File: config.mk
export PLATFORM = asap7
export DESIGN_NAME = bch_frame_arbiter_flat
export DESIGN_NICKNAME = d
export VERILOG_FILES = /design/src/rtl/bch_frame_arbiter_if.sv /design/src/rtl/bch_frame_arbiter.sv /design/src/flat_wrapper.sv
export SDC_FILE = /design/constraint.sdc
export NUM_CORES = 1
export LEC_CHECK = 0
export BUFFER_PORTS_ARGS = -buffer_cell BUFx4_ASAP7_75t_R
export CAP_MARGIN = 20
export CORE_MARGIN = 3
export CORE_UTILIZATION = 54
export CORNER = TC
export CTS_CLUSTER_SIZE = 20
export DETAILED_ROUTE_END_ITERATION = 16
export MAX_ROUTING_LAYER = M5
export PLACE_DENSITY = 0.81
export RECOVER_POWER = 100
export SYNTH_ARGS = -nofsm -noshare
export SYNTH_HDL_FRONTEND = slang
export SYNTH_SLANG_ARGS = --single-unit
File: constraint.sdc
# times in ps, capacitances in fF
create_clock -name clk -period 350 [get_ports clk]
set_input_delay 70 -clock clk [delete_from_list [all_inputs] [get_ports clk]]
set_output_delay 70 -clock clk [all_outputs]
set_load 3 [all_outputs]
File: src/rtl/bch_frame_arbiter_if.sv
// Bundle of the arbiter's FIFO-side, encoder-side and status signals.
// master: the arbiter itself; slave: the surrounding FIFOs, encoder and control.
interface bch_frame_arbiter_if;
  logic enable;
  logic fifo0_in_data;
  logic fifo0_in_empty;
  logic fifo0_in_re;
  logic fifo1_in_data;
  logic fifo1_in_empty;
  logic fifo1_in_re;
  logic enc_data;
  logic enc_empty;
  logic enc_re;
  logic grant;
  logic busy;
  logic frame_start;
  logic frame_done;

  modport master (
    input  enable,
    input  fifo0_in_data,
    input  fifo0_in_empty,
    output fifo0_in_re,
    input  fifo1_in_data,
    input  fifo1_in_empty,
    output fifo1_in_re,
    output enc_data,
    output enc_empty,
    input  enc_re,
    output grant,
    output busy,
    output frame_start,
    output frame_done
  );

  modport slave (
    output enable,
    output fifo0_in_data,
    output fifo0_in_empty,
    input  fifo0_in_re,
    output fifo1_in_data,
    output fifo1_in_empty,
    input  fifo1_in_re,
    input  enc_data,
    input  enc_empty,
    output enc_re,
    input  grant,
    input  busy,
    input  frame_start,
    input  frame_done
  );
endinterface

File: src/rtl/bch_frame_arbiter.sv
// Round-robin arbiter sharing one BCH encoder between two bit-serial FIFOs.
// A grant is held for exactly K accepted reads so codewords never mix sources.
module bch_frame_arbiter #(
  parameter int unsigned K     = 7,
  parameter int unsigned CNT_W = 8
) (
  input logic                 clk,
  input logic                 rst_n,
  bch_frame_arbiter_if.master bus
);

  localparam logic [0:0] IDLE   = 1'b0;
  localparam logic [0:0] LOCKED = 1'b1;

  logic [0:0]       state_q, state_d;
  logic             grant_q, grant_d;
  logic             prio_q, prio_d;      // requester preferred on a tie
  logic [CNT_W-1:0] cnt_q, cnt_d;
  logic             frame_start_q, frame_start_d;
  logic             frame_done_q;
  logic             sel_q;               // grant delayed to line up with FIFO read latency
  logic             rd_q;                // a read was accepted last cycle, ENC_DATA is live

  logic locked, owner_empty, accept, last_bit;

  // Read-acceptance decode for the current owner.
  always_comb begin
    locked      = (state_q == LOCKED);
    owner_empty = grant_q ? bus.fifo1_in_empty : bus.fifo0_in_empty;
    accept      = bus.enc_re & locked & ~owner_empty;
    last_bit    = accept && (cnt_q == CNT_W'(K - 1));
  end

  // Next-state logic: grant at frame boundaries only, count accepted reads.
  always_comb begin
    state_d       = state_q;
    grant_d       = grant_q;
    prio_d        = prio_q;
    cnt_d         = cnt_q;
    frame_start_d = 1'b0;
    case (state_q)
      IDLE: begin
        if (bus.enable && (!bus.fifo0_in_empty || !bus.fifo1_in_empty)) begin
          state_d       = LOCKED;
          frame_start_d = 1'b1;
          // Tie goes to the preferred requester; otherwise the only non-empty one.
          if (!bus.fifo0_in_empty && !bus.fifo1_in_empty) grant_d = prio_q;
          else                                             grant_d = bus.fifo0_in_empty;
        end
      end
      LOCKED: begin
        if (accept) begin
          if (last_bit) begin
            cnt_d   = '0;
            prio_d  = ~grant_q;
            state_d = IDLE;
          end else begin
            cnt_d = cnt_q + CNT_W'(1);
          end
        end
      end
      default: state_d = IDLE;
    endcase
  end

  // State and output registers; reset abandons any partial frame.
  always_ff @(posedge clk or negedge rst_n) begin
    if (!rst_n) begin
      state_q       <= IDLE;
      grant_q       <= 1'b0;
      prio_q        <= 1'b0;
      cnt_q         <= '0;
      frame_start_q <= 1'b0;
      frame_done_q  <= 1'b0;
      sel_q         <= 1'b0;
      rd_q          <= 1'b0;
    end else begin
      state_q       <= state_d;
      grant_q       <= grant_d;
      prio_q        <= prio_d;
      cnt_q         <= cnt_d;
      frame_start_q <= frame_start_d;
      frame_done_q  <= last_bit;
      sel_q         <= grant_q;
      rd_q          <= accept;
    end
  end

  // Combinational handshake paths and registered status outputs.
  always_comb begin
    bus.enc_empty   = ~locked | owner_empty;
    bus.fifo0_in_re = accept & ~grant_q;
    bus.fifo1_in_re = accept & grant_q;
    bus.enc_data    = rd_q & (sel_q ? bus.fifo1_in_data : bus.fifo0_in_data);
    bus.grant       = grant_q;
    bus.busy        = locked;
    bus.frame_start = frame_start_q;
    bus.frame_done  = frame_done_q;
  end

endmodule

File: src/flat_wrapper.sv
// flat-port wrapper written by rule: the top's interface ports become plain ports
module bch_frame_arbiter_flat 
#(
  parameter int unsigned K     = 7,
  parameter int unsigned CNT_W = 8
)
  (clk, rst_n, bus_enable, bus_fifo0_in_data, bus_fifo0_in_empty, bus_fifo0_in_re, bus_fifo1_in_data, bus_fifo1_in_empty, bus_fifo1_in_re, bus_enc_data, bus_enc_empty, bus_enc_re, bus_grant, bus_busy, bus_frame_start, bus_frame_done);
  bch_frame_arbiter_if bus_i ();
  input logic clk;
  input logic rst_n;
  input wire logic [$bits(bus_i.enable)-1:0] bus_enable;
  input wire logic [$bits(bus_i.fifo0_in_data)-1:0] bus_fifo0_in_data;
  input wire logic [$bits(bus_i.fifo0_in_empty)-1:0] bus_fifo0_in_empty;
  output wire logic [$bits(bus_i.fifo0_in_re)-1:0] bus_fifo0_in_re;
  input wire logic [$bits(bus_i.fifo1_in_data)-1:0] bus_fifo1_in_data;
  input wire logic [$bits(bus_i.fifo1_in_empty)-1:0] bus_fifo1_in_empty;
  output wire logic [$bits(bus_i.fifo1_in_re)-1:0] bus_fifo1_in_re;
  output wire logic [$bits(bus_i.enc_data)-1:0] bus_enc_data;
  output wire logic [$bits(bus_i.enc_empty)-1:0] bus_enc_empty;
  input wire logic [$bits(bus_i.enc_re)-1:0] bus_enc_re;
  output wire logic [$bits(bus_i.grant)-1:0] bus_grant;
  output wire logic [$bits(bus_i.busy)-1:0] bus_busy;
  output wire logic [$bits(bus_i.frame_start)-1:0] bus_frame_start;
  output wire logic [$bits(bus_i.frame_done)-1:0] bus_frame_done;
  assign bus_i.enable = bus_enable;
  assign bus_i.fifo0_in_data = bus_fifo0_in_data;
  assign bus_i.fifo0_in_empty = bus_fifo0_in_empty;
  assign bus_fifo0_in_re = bus_i.fifo0_in_re;
  assign bus_i.fifo1_in_data = bus_fifo1_in_data;
  assign bus_i.fifo1_in_empty = bus_fifo1_in_empty;
  assign bus_fifo1_in_re = bus_i.fifo1_in_re;
  assign bus_enc_data = bus_i.enc_data;
  assign bus_enc_empty = bus_i.enc_empty;
  assign bus_i.enc_re = bus_enc_re;
  assign bus_grant = bus_i.grant;
  assign bus_busy = bus_i.busy;
  assign bus_frame_start = bus_i.frame_start;
  assign bus_frame_done = bus_i.frame_done;
  bch_frame_arbiter #(.K(K), .CNT_W(CNT_W)) u_core (.clk(clk), .rst_n(rst_n), .bus(bus_i));
endmodule
==> summary.md, run 1 <==
| Metric | Value |
|---|---|
| FMAX | 3.14 GHz |
| Core area | 19.6 um^2 |
| Main synth FF type | DFFASRHQNx1 |
| Yosys top cell area share | 0.498 |
| Status | complete, no violations |
| Vias | 794 |
| Fin. Hold Viols | 0 |
| Ant. Diodes | 0 |
| Clk sinks | 15 |
| Sequential area share after synthesis | 0.498 |
| Min Tclk post-route | 318 ps |
| Fin cells | 140 |
| VDD IR max | 6250 uV |
| PD cells | 16400 nW/um^2 |
| Worst-skew pair later-pin latency | 44 ps |
| Post-CTS Resized | 0 |
| Drt first pass iters | 3 |
| Synth area leader | DFFASRHQNx1 |
| CP Class | reg -> out |
| Synth unique cells | 25 |
| # IOs | 16 |
| CTS root buf | BUFx2 |
| Critical-path cell list | INVx1 -> AOI211x1 -> AND3x1 -> BUFx4 |
| Slew Limit Fails | 0 |
| Share of cells above drive strength 1 | 0.306 |
| Vias in the first global route | 709 |
| Startpoint types | register |
| WL/cell | 1.66 um |
| Top layer in use | M5 |
| HPWL after detailed placement | 186 um |
| Num CTS Buffers | 3 |
| Worst-path clk slew | 28 ps |
| Req. time, crit path | 280 ps |
| M3 WL | 117 um |
| Critical-path top delay cell | DFFASRHQNx1 |
| Final ANT Viol Nets | 0 |
| TNS Setup | 0 ps |
| Total Wirelength | 233 um |
| CTS tree | built |
| WP data arrival | 248 ps |
| Max cap viols | 0 |
| Site row count | 16 |
| Cell Area, Synth | 11.4 um^2 |
| Slew headroom | 0.787 |
| Max Buffers Root-to-Sink | 2 |
| Hold Buf Count CTS | 0 |
| GRT Util Overall | 0.0338 |
| FFs w/ async S/R, synth | 1.00 |
| 1st-iter DRT viols | 10 |
| GPL Wtd Cong | 0.516 |
| Pin count of the biggest net entering global routing | 16 |
| Die area | 112 um^2 |
| RSZ-0062 raised after global routing | no |
| H-Tree Depth | 1 |
| Synthesis warning total | 1 |
| First-pass GRT wire length | 356 um |
| Period utilization | 0.909 |
| Crit path buf inv count | 2 |
| Worst-Margin Slew | 68.2 ps |
| Leakage power | 9.69 nW |
| Drt via density | 5.67 |
| Synth top area cells | DFFASRHQNx1 (50%), INVx1 (4.2%), XOR2x2 (4.2%) |
| Flops & latches, synth | 15 |
| M4 WL post-DR | 27 um |
| Worst stage delay on the critical path | 74 ps |
| Crit path max fanout | 5 |
| Top delay family on crit path | flip-flops |
| Final Skew | 3.37 ps |
| Post-CTS setup buffer count | 0 |
| DRC viols | 0 |
| Starting Density | 0.583 |
| Die Y | 10.6 um |
| Final setup fails | 0 |
| WHS | 25.5 ps |
| Mean Syn Cell Area | 0.150 um^2 |
| PortBufs | 15 |
| Type of the worst min-delay path | in -> async |
| Fin nets | 117 |
| Remaining global-route overflow | 0 |
| M2 wire length | 72 um |
| Die W | 10.6 um |
| Layout area overhead | 29.6% |
| Placed cells | 136 |
| Worst setup EP type | output port |
| Cells after Synth | 76 |
## synth_stat cells (all sizes together) (2+ instances only)
cell type  instances
INV               13
OR3                2
OR5                2
OR4                4
NAND2              5
OA21               4
AND3               5
NOR2               2
AO21               3
AND4               2
XNOR2              2
BUF                2
XOR2               3
AND2               2
DFFASRHQN         15
AND5               3
## layout by cell type (no fill, tap or decap), drive strengths merged
cell type | Yosys | final
BUF | 2 | 20
DFFASRHQN | 15 | 15
TIEHI | 1 | 15
INV | 13 | 13
NAND2 | 5 | 5
AND3 | 5 | 5
OA21 | 4 | 4
OR4 | 4 | 4
AND5 | 3 | 3
AO21 | 3 | 3
XOR2 | 3 | 3
AND2 | 2 | 2
NOR2 | 2 | 2
AND4 | 2 | 2
OR3 | 2 | 2
OR5 | 2 | 2
XNOR2 | 2 | 2
AOI211 | 1 | 1
AOI21 | 1 | 1
NAND3 | 1 | 1
OA211 | 1 | 1
OAI22 | 1 | 1
AOI22 | 1 | 1
## logic make-up (layout without fill, tap and decap cells)
group                     count (synthesis)  in the layout  synth area share
buffers and inverters                    15             33            0.0664
DFF                                      15             15             0.498
and+or+nand+nor                          28             28             0.241
AOI/OAI and AO/OA                        12             12             0.120
other                                     1             15           0.00383
xor gates and xnor gates                  5              5            0.0702
## state kept, by name, indices dropped and copies added (netlist names)
| register | count |
|---|---|
| u_core.bus.grant | 1 |
| u_core.sel_q | 1 |
| u_core.bus.frame_done | 1 |
| u_core.prio_q | 1 |
| u_core.bus.frame_start | 1 |
| u_core.cnt_q | 8 |
| u_core.bus.busy | 1 |
| u_core.rd_q | 1 |
## final cells by class
cell class	count	area [um^2]
sequential	15	5.69
fill	102	4.80
clock buffer	4	0.423
timing repair buffer	16	1.57
tap	32	0.933
inverter	13	0.598
tie	15	0.656
multi-input combinational	45	4.93
## stage by stage
step | cell area (um^2) | utilization | setup slack [ps] | power (mW)
after floorplan | 12.0 | - | 68.6 | 0.181
after global placement | 14.4 | 0.737 | 76.0 | 0.207
after detailed placement | 14.4 | 0.737 | 72.3 | 0.209
after CTS | 14.9 | 0.758 | 35.6 | 0.246
after global routing | 14.8 | 0.755 | 23.5 | 0.252
final | 14.8 | 0.755 | 31.8 | 0.243
## where the power goes
| part | total [mW] | leakage, nW | switching (mW) | internal [mW] |
|---|---|---|---|---|
| registers | 0.103 | 2.59 | 0.0265 | 0.0766 |
| clock network | 0.0371 | 0.512 | 0.0164 | 0.0207 |
| logic | 0.103 | 6.59 | 0.0501 | 0.0527 |
| total | 0.243 | 9.69 | 0.0930 | 0.150 |
## path summary, 6_finish.rpt
check                                              from                               end  slack (ps)  cells past startpoint
max                        u_core.bus.grant$_DFFE_PN0P_                   bus_fifo0_in_re          32                      4
min in group clk                     bus_fifo0_in_empty  u_core.bus.frame_start$_DFF_PN0_          43                      2
max in group asynchronous                         rst_n  u_core.bus.frame_start$_DFF_PN0_         303                      1
min                                               rst_n       u_core.cnt_q[3]$_DFFE_PN0P_          25                      1
max reg2reg                u_core.bus.grant$_DFFE_PN0P_       u_core.cnt_q[4]$_DFFE_PN0P_          87                      5
min reg2reg                 u_core.cnt_q[1]$_DFFE_PN0P_       u_core.cnt_q[1]$_DFFE_PN0P_          69                      1
## metal layers
| layer | vias up | global-route usage |
|---|---|---|
| M7 | - | - |
| M6 | 0 | - |
| M5 | 0 | 0.0141 |
| M4 | 14 | 0.0169 |
| M3 | 44 | 0.0506 |
| M2 | 425 | 0.0462 |
| M1 | 311 | - |
(Power assumes the default switching activity.)
==> run 2, diff against run 1 <==
GPL_TIMING_DRIVEN = 0   (was unset)
PLACE_DENSITY = 0.79   (was 0.81)
REMOVE_ABC_BUFFERS = 1   (was unset)
==> summary.md, run 2 (same netlist as run 1, synthesis figures left out) <==
| Metric | Value |
|---|---|
| Status | complete, no violations |
| Slew Limit Fails | 0 |
| 1st-iter DRT viols | 10 |
| Gr busiest metal | M3 |
| Grt M2 use | 0.0465 |
| Total Wirelength | 229 um |
| Sequential cell area | 5.69 um^2 |
| Slew headroom | 0.634 |
| DRC viols | 0 |
| Placed cells | 135 |
| Num CTS Buffers | 3 |
| CTS root buf | BUFx2 |
| Switching Fraction | 0.396 |
| GPL Wtd Cong | 0.517 |
| # IOs | 16 |
| Combinational share of power | 0.436 |
| Crit path max fanout | 10 |
| GRT M4 Usage | 0.0136 |
| Leakage power | 9.41 nW |
| Vias in the first global route | 782 |
| Max Buffers Root-to-Sink | 2 |
| Share of cells above drive strength 1 | 0.308 |
| Pin count of the biggest net entering global routing | 16 |
| Worst r2r src | u_core.bus.grant$_DFFE_PN0P_ |
| Site row count | 16 |
| TNS Setup | 0 ps |
| Final ANT Viol Nets | 0 |
| WL/cell | 1.65 um |
| Type of the worst min-delay path | in -> async |
| FMAX | 2.92 GHz |
| First-pass GRT wire length | 356 um |
| Remaining global-route overflow | 0 |
| Final Skew | 3.07 ps |
| Final setup fails | 0 |
| Clk sinks | 15 |
| Fin cells | 139 |
| CTS tree | built |
| Starting Density | 0.583 |
| Max reg flops | 8 |
| H-Tree Depth | 1 |
| VDD IR max | 5410 uV |
| PortBufs | 15 |
| RSZ-0062 raised after global routing | no |
| Core area | 19.6 um^2 |
| Layout area overhead | 28.0% |
| Seq pwr share | 0.447 |
| Final Power | 232 uW |
| Critical R2R Capture | u_core.cnt_q[7]$_DFFE_PN0P_ |
| Pint | 140 uW |
| GRT Util Overall | 0.0322 |
| Die W | 10.6 um |
| Commonest non-fill, non-tap cells in the layout | DFFASRHQNx1 (15), TIEHIx1 (15), BUFx4 (14) |
| Reg2reg setup slack | 52 ps |
| Fin nets | 116 |
| Die area | 112 um^2 |
| Fin. Hold Viols | 0 |
| Ant. Diodes | 0 |
| WP data arrival | 272 ps |
| Startpoint types | register |
| Worst-Margin Slew | 117 ps |
| Worst setup EP type | output port |
| Die Y | 10.6 um |
| Worst-path clk slew | 26 ps |
| Max cap viols | 0 |
| PD cells | 15900 nW/um^2 |
| Final Util | 0.746 |
| WHS | 27.1 ps |
| Worst Reg-to-Reg Cells | 5 |
| Drt first pass iters | 4 |
| Sw Pwr | 91.7 uW |
| Biggest register | u_core.cnt_q |
| Hold Buf Count CTS | 0 |
| Post-CTS setup buffer count | 0 |
| HPWL after detailed placement | 188 um |
| Clk pwr share | 0.117 |
| Global routing M3 resource utilization | 0.0490 |
| Drt via density | 5.95 |
| Post-CTS Resized | 0 |
| Worst-skew pair later-pin latency | 43 ps |
| Vias | 827 |
| Fill cells | 103 |
| Period utilization | 0.978 |
| Min Tclk post-route | 342 ps |
| Req. time, crit path | 280 ps |
| Multi-input gate area | 4.93 um^2 |
| CP Class | reg -> out |
[run 2: cell count changes in the layout (fill, tap and decap cells not counted)]
| cell | before | now |
|---|---|---|
| BUFx10 | 1 | 0 |
| INVx1 | 12 | 11 |
| INVx2 | 0 | 1 |
[run 2: worst max path at each step]
stage	slack, ps	end	cells after the start	startpoint
2_1_floorplan	69	u_core.cnt_q[7]$_DFFE_PN0P_	5	u_core.bus.grant$_DFFE_PN0P_
5_1_grt	1	bus_enc_empty	4	u_core.bus.grant$_DFFE_PN0P_
3_3_place_gp	44	bus_enc_empty	5	bus_fifo0_in_empty
6_report	8	bus_enc_empty	4	u_core.bus.grant$_DFFE_PN0P_
4_1_cts	9	bus_enc_empty	4	u_core.bus.grant$_DFFE_PN0P_
3_5_place_dp	41	u_core.cnt_q[7]$_DFFE_PN0P_	6	bus_fifo0_in_empty
[run 2: power by group through the flow]
stage / registers [mW] / clock network [mW] / logic, mW
after CTS: 0.103 / 0.0271 / 0.102
final: 0.103 / 0.0271 / 0.101
after detailed placement: 0.105 / 0 / 0.101
after floorplan: 0.101 / 0 / 0.0781
after global placement: 0.104 / 0 / 0.100
after global routing: 0.106 / 0.0282 / 0.106
[run 2: metal layers]
metal  share of wire  vias to the layer above  wire (um)
M2              0.31                      434         70
M7                 0                        -          0
M3              0.51                       70        117
M1                 -                      309          -
M5             0.057                        0         13
M6                 0                        0          0
M4              0.12                       14         28
[run 2: area by class of cell]
type                    count  area share
clock buffers               4      0.0200
inverters                  13      0.0419
multi-input cells          45       0.337
flip-flops and latches     15       0.389
well taps                  32      0.0639
tie cells                  15      0.0449
repair buffers             15       0.103
[run 2: worst max-delay path, stage by stage, from the launching register on]
cell,delay [ps]
DFFASRHQNx1,75
AND2x2,31
AOI211x1,57
INVx3,27
BUFx4,38
[run 2: metrics by stage]
step / cell area, um^2 / worst slack (ps)
final: 14.6 / 7.56
after global routing: 14.6 / 1.08
after CTS: 14.6 / 8.79
after detailed placement: 14.3 / 41.3
after global placement: 14.3 / 44.1
after floorplan: 11.9 / 68.6
==> run 3, diff against run 2 <==
clock period = 337 ps   (was 350 ps; I/O delays follow)
==> summary.md, run 3 (same netlist as run 1, synthesis figures left out) <==
| Metric | Value |
|---|---|
| 1st-iter DRT viols | 7 |
| TNS Setup | 0 ps |
| Die W | 10.6 um |
| H-Tree Depth | 1 |
| Switching Fraction | 0.393 |
| GPL Wtd Cong | 0.517 |
| Leakage power | 9.52 nW |
| Die area | 112 um^2 |
| Max Buffers Root-to-Sink | 2 |
| Critical-path cell list | INVx1 -> AOI211x1 -> INVx3 -> BUFx4 |
| Placed cells | 135 |
| Slew Limit Fails | 0 |
| Remaining global-route overflow | 0 |
| RSZ-0062 raised after global routing | no |
| Drt first pass iters | 4 |
| Vias in the first global route | 783 |
| Fin cells | 141 |
| Clk pwr share | 0.116 |
| Pint | 148 uW |
| PD cells | 16500 nW/um^2 |
| Type of the worst min-delay path | in -> async |
| Core area | 19.6 um^2 |
| Min Tclk post-route | 319 ps |
| Seq pwr share | 0.438 |
| CP startpoint | u_core.bus.grant$_DFFE_PN0P_ |
| CTS root buf | BUFx2 |
| Final ANT Viol Nets | 0 |
| Drt via density | 5.78 |
| Slew headroom | 0.773 |
| Worst-path clk slew | 26 ps |
| Crit path buf inv count | 3 |
| Period utilization | 0.947 |
| VDD IR max | 5630 uV |
| # IOs | 16 |
| Total Wirelength | 232 um |
| Max cap viols | 0 |
| Startpoint types | register |
| WL/cell | 1.65 um |
| Combinational share of power | 0.446 |
| Ant. Diodes | 0 |
| DRC viols | 0 |
| Worst stage delay on the critical path | 72 ps |
| Biggest register | u_core.cnt_q |
| CP Depth | 4 |
| Final setup fails | 0 |
| Worst setup EP type | output port |
| HPWL after detailed placement | 188 um |
| WP data arrival | 252 ps |
| CP Class | reg -> out |
| PortBufs | 15 |
| Critical-path top delay cell | DFFASRHQNx1 |
| Die Y | 10.6 um |
| Status | complete, no violations |
| Worst-skew pair later-pin latency | 43 ps |
| Clk sinks | 15 |
| Top delay family on crit path | buffers and inverters |
| Crit path max fanout | 7 |
| Fill cells | 102 |
| Share of cells above drive strength 1 | 0.312 |
| Layout area overhead | 29.1% |
| Worst Reg-to-Reg Cells | 5 |
| Fin nets | 118 |
| Num CTS Buffers | 3 |
| Worst r2r src | u_core.bus.grant$_DFFE_PN0P_ |
| Final Skew | 2.94 ps |
| GRT Util Overall | 0.0324 |
| Starting Density | 0.583 |
| Req. time, crit path | 270 ps |
| Max reg flops | 8 |
| Vias | 815 |
| Site row count | 16 |
| Worst-Margin Slew | 72.8 ps |
| First-pass GRT wire length | 357 um |
| Hold Buf Count CTS | 0 |
| Commonest non-fill, non-tap cells in the layout | DFFASRHQNx1 (15), TIEHIx1 (15), BUFx4 (14) |
| FMAX | 3.13 GHz |
| CTS tree | built |
| Pin count of the biggest net entering global routing | 16 |
| Fin. Hold Viols | 0 |
| Sw Pwr | 95.9 uW |
## run 3: layout make-up
| cell class | instances | area [um^2] | share of cell area |
|---|---|---|---|
| well taps | 32 | 0.933 | 0.0633 |
| multi-input cells | 45 | 4.93 | 0.334 |
| inverters | 13 | 0.598 | 0.0406 |
| clock buffers | 4 | 0.292 | 0.0198 |
| flip-flops and latches | 15 | 5.69 | 0.386 |
| tie cells | 15 | 0.656 | 0.0445 |
| repair buffers | 17 | 1.65 | 0.112 |
## run 3: final timing paths
kind	end	slack, ps
setup / recovery	bus_enc_empty	18
hold / removal	u_core.cnt_q[3]$_DFFE_PN0P_	24
setup reg to reg	u_core.cnt_q[7]$_DFFE_PN0P_	70
hold reg to reg	u_core.cnt_q[1]$_DFFE_PN0P_	69
max in group asynchronous	u_core.prio_q$_DFFE_PN0P_	292
min in group clk	u_core.bus.frame_start$_DFF_PN0_	40
## run 3: layer usage
layer / routed length [um] / vias up / share of wire / GRT usage
M7: 0 / - / 0 / -
M6: 0 / 0 / 0 / -
M5: 13 / 0 / 0.056 / 0.0130
M3: 117 / 59 / 0.50 / 0.0498
M2: 72 / 430 / 0.31 / 0.0462
M1: - / 313 / - / -
M4: 28 / 13 / 0.12 / 0.0125
## run 3: timing repair
action | CTS | global route
gates resized for setup | 0 | 0
setup endpoints to repair | 3 | 0
setup buffers | 2 | 0
## run 3: power groups by stage
stage / Sequential (mW) / Clock, mW / Combinational, mW
2_1_floorplan: 0.105 / 0 / 0.0811
3_3_place_gp: 0.108 / 0 / 0.104
3_5_place_dp: 0.109 / 0 / 0.105
4_1_cts: 0.107 / 0.0282 / 0.111
5_1_grt: 0.109 / 0.0294 / 0.114
6_report: 0.107 / 0.0283 / 0.109
## run 3: metrics by stage
stage	power, mW	instance area, um^2	setup slack [ps]	util	hold slack [ps]
global placement	0.212	14.3	34.5	0.732	67.2
global route	0.252	14.7	10.6	0.752	24.3
finish	0.244	14.7	18.0	0.752	24.3
CTS	0.246	14.8	23.5	0.756	23.3
floorplan	0.186	11.9	55.6	-	46.2
detailed placement	0.214	14.3	30.9	0.732	67.5
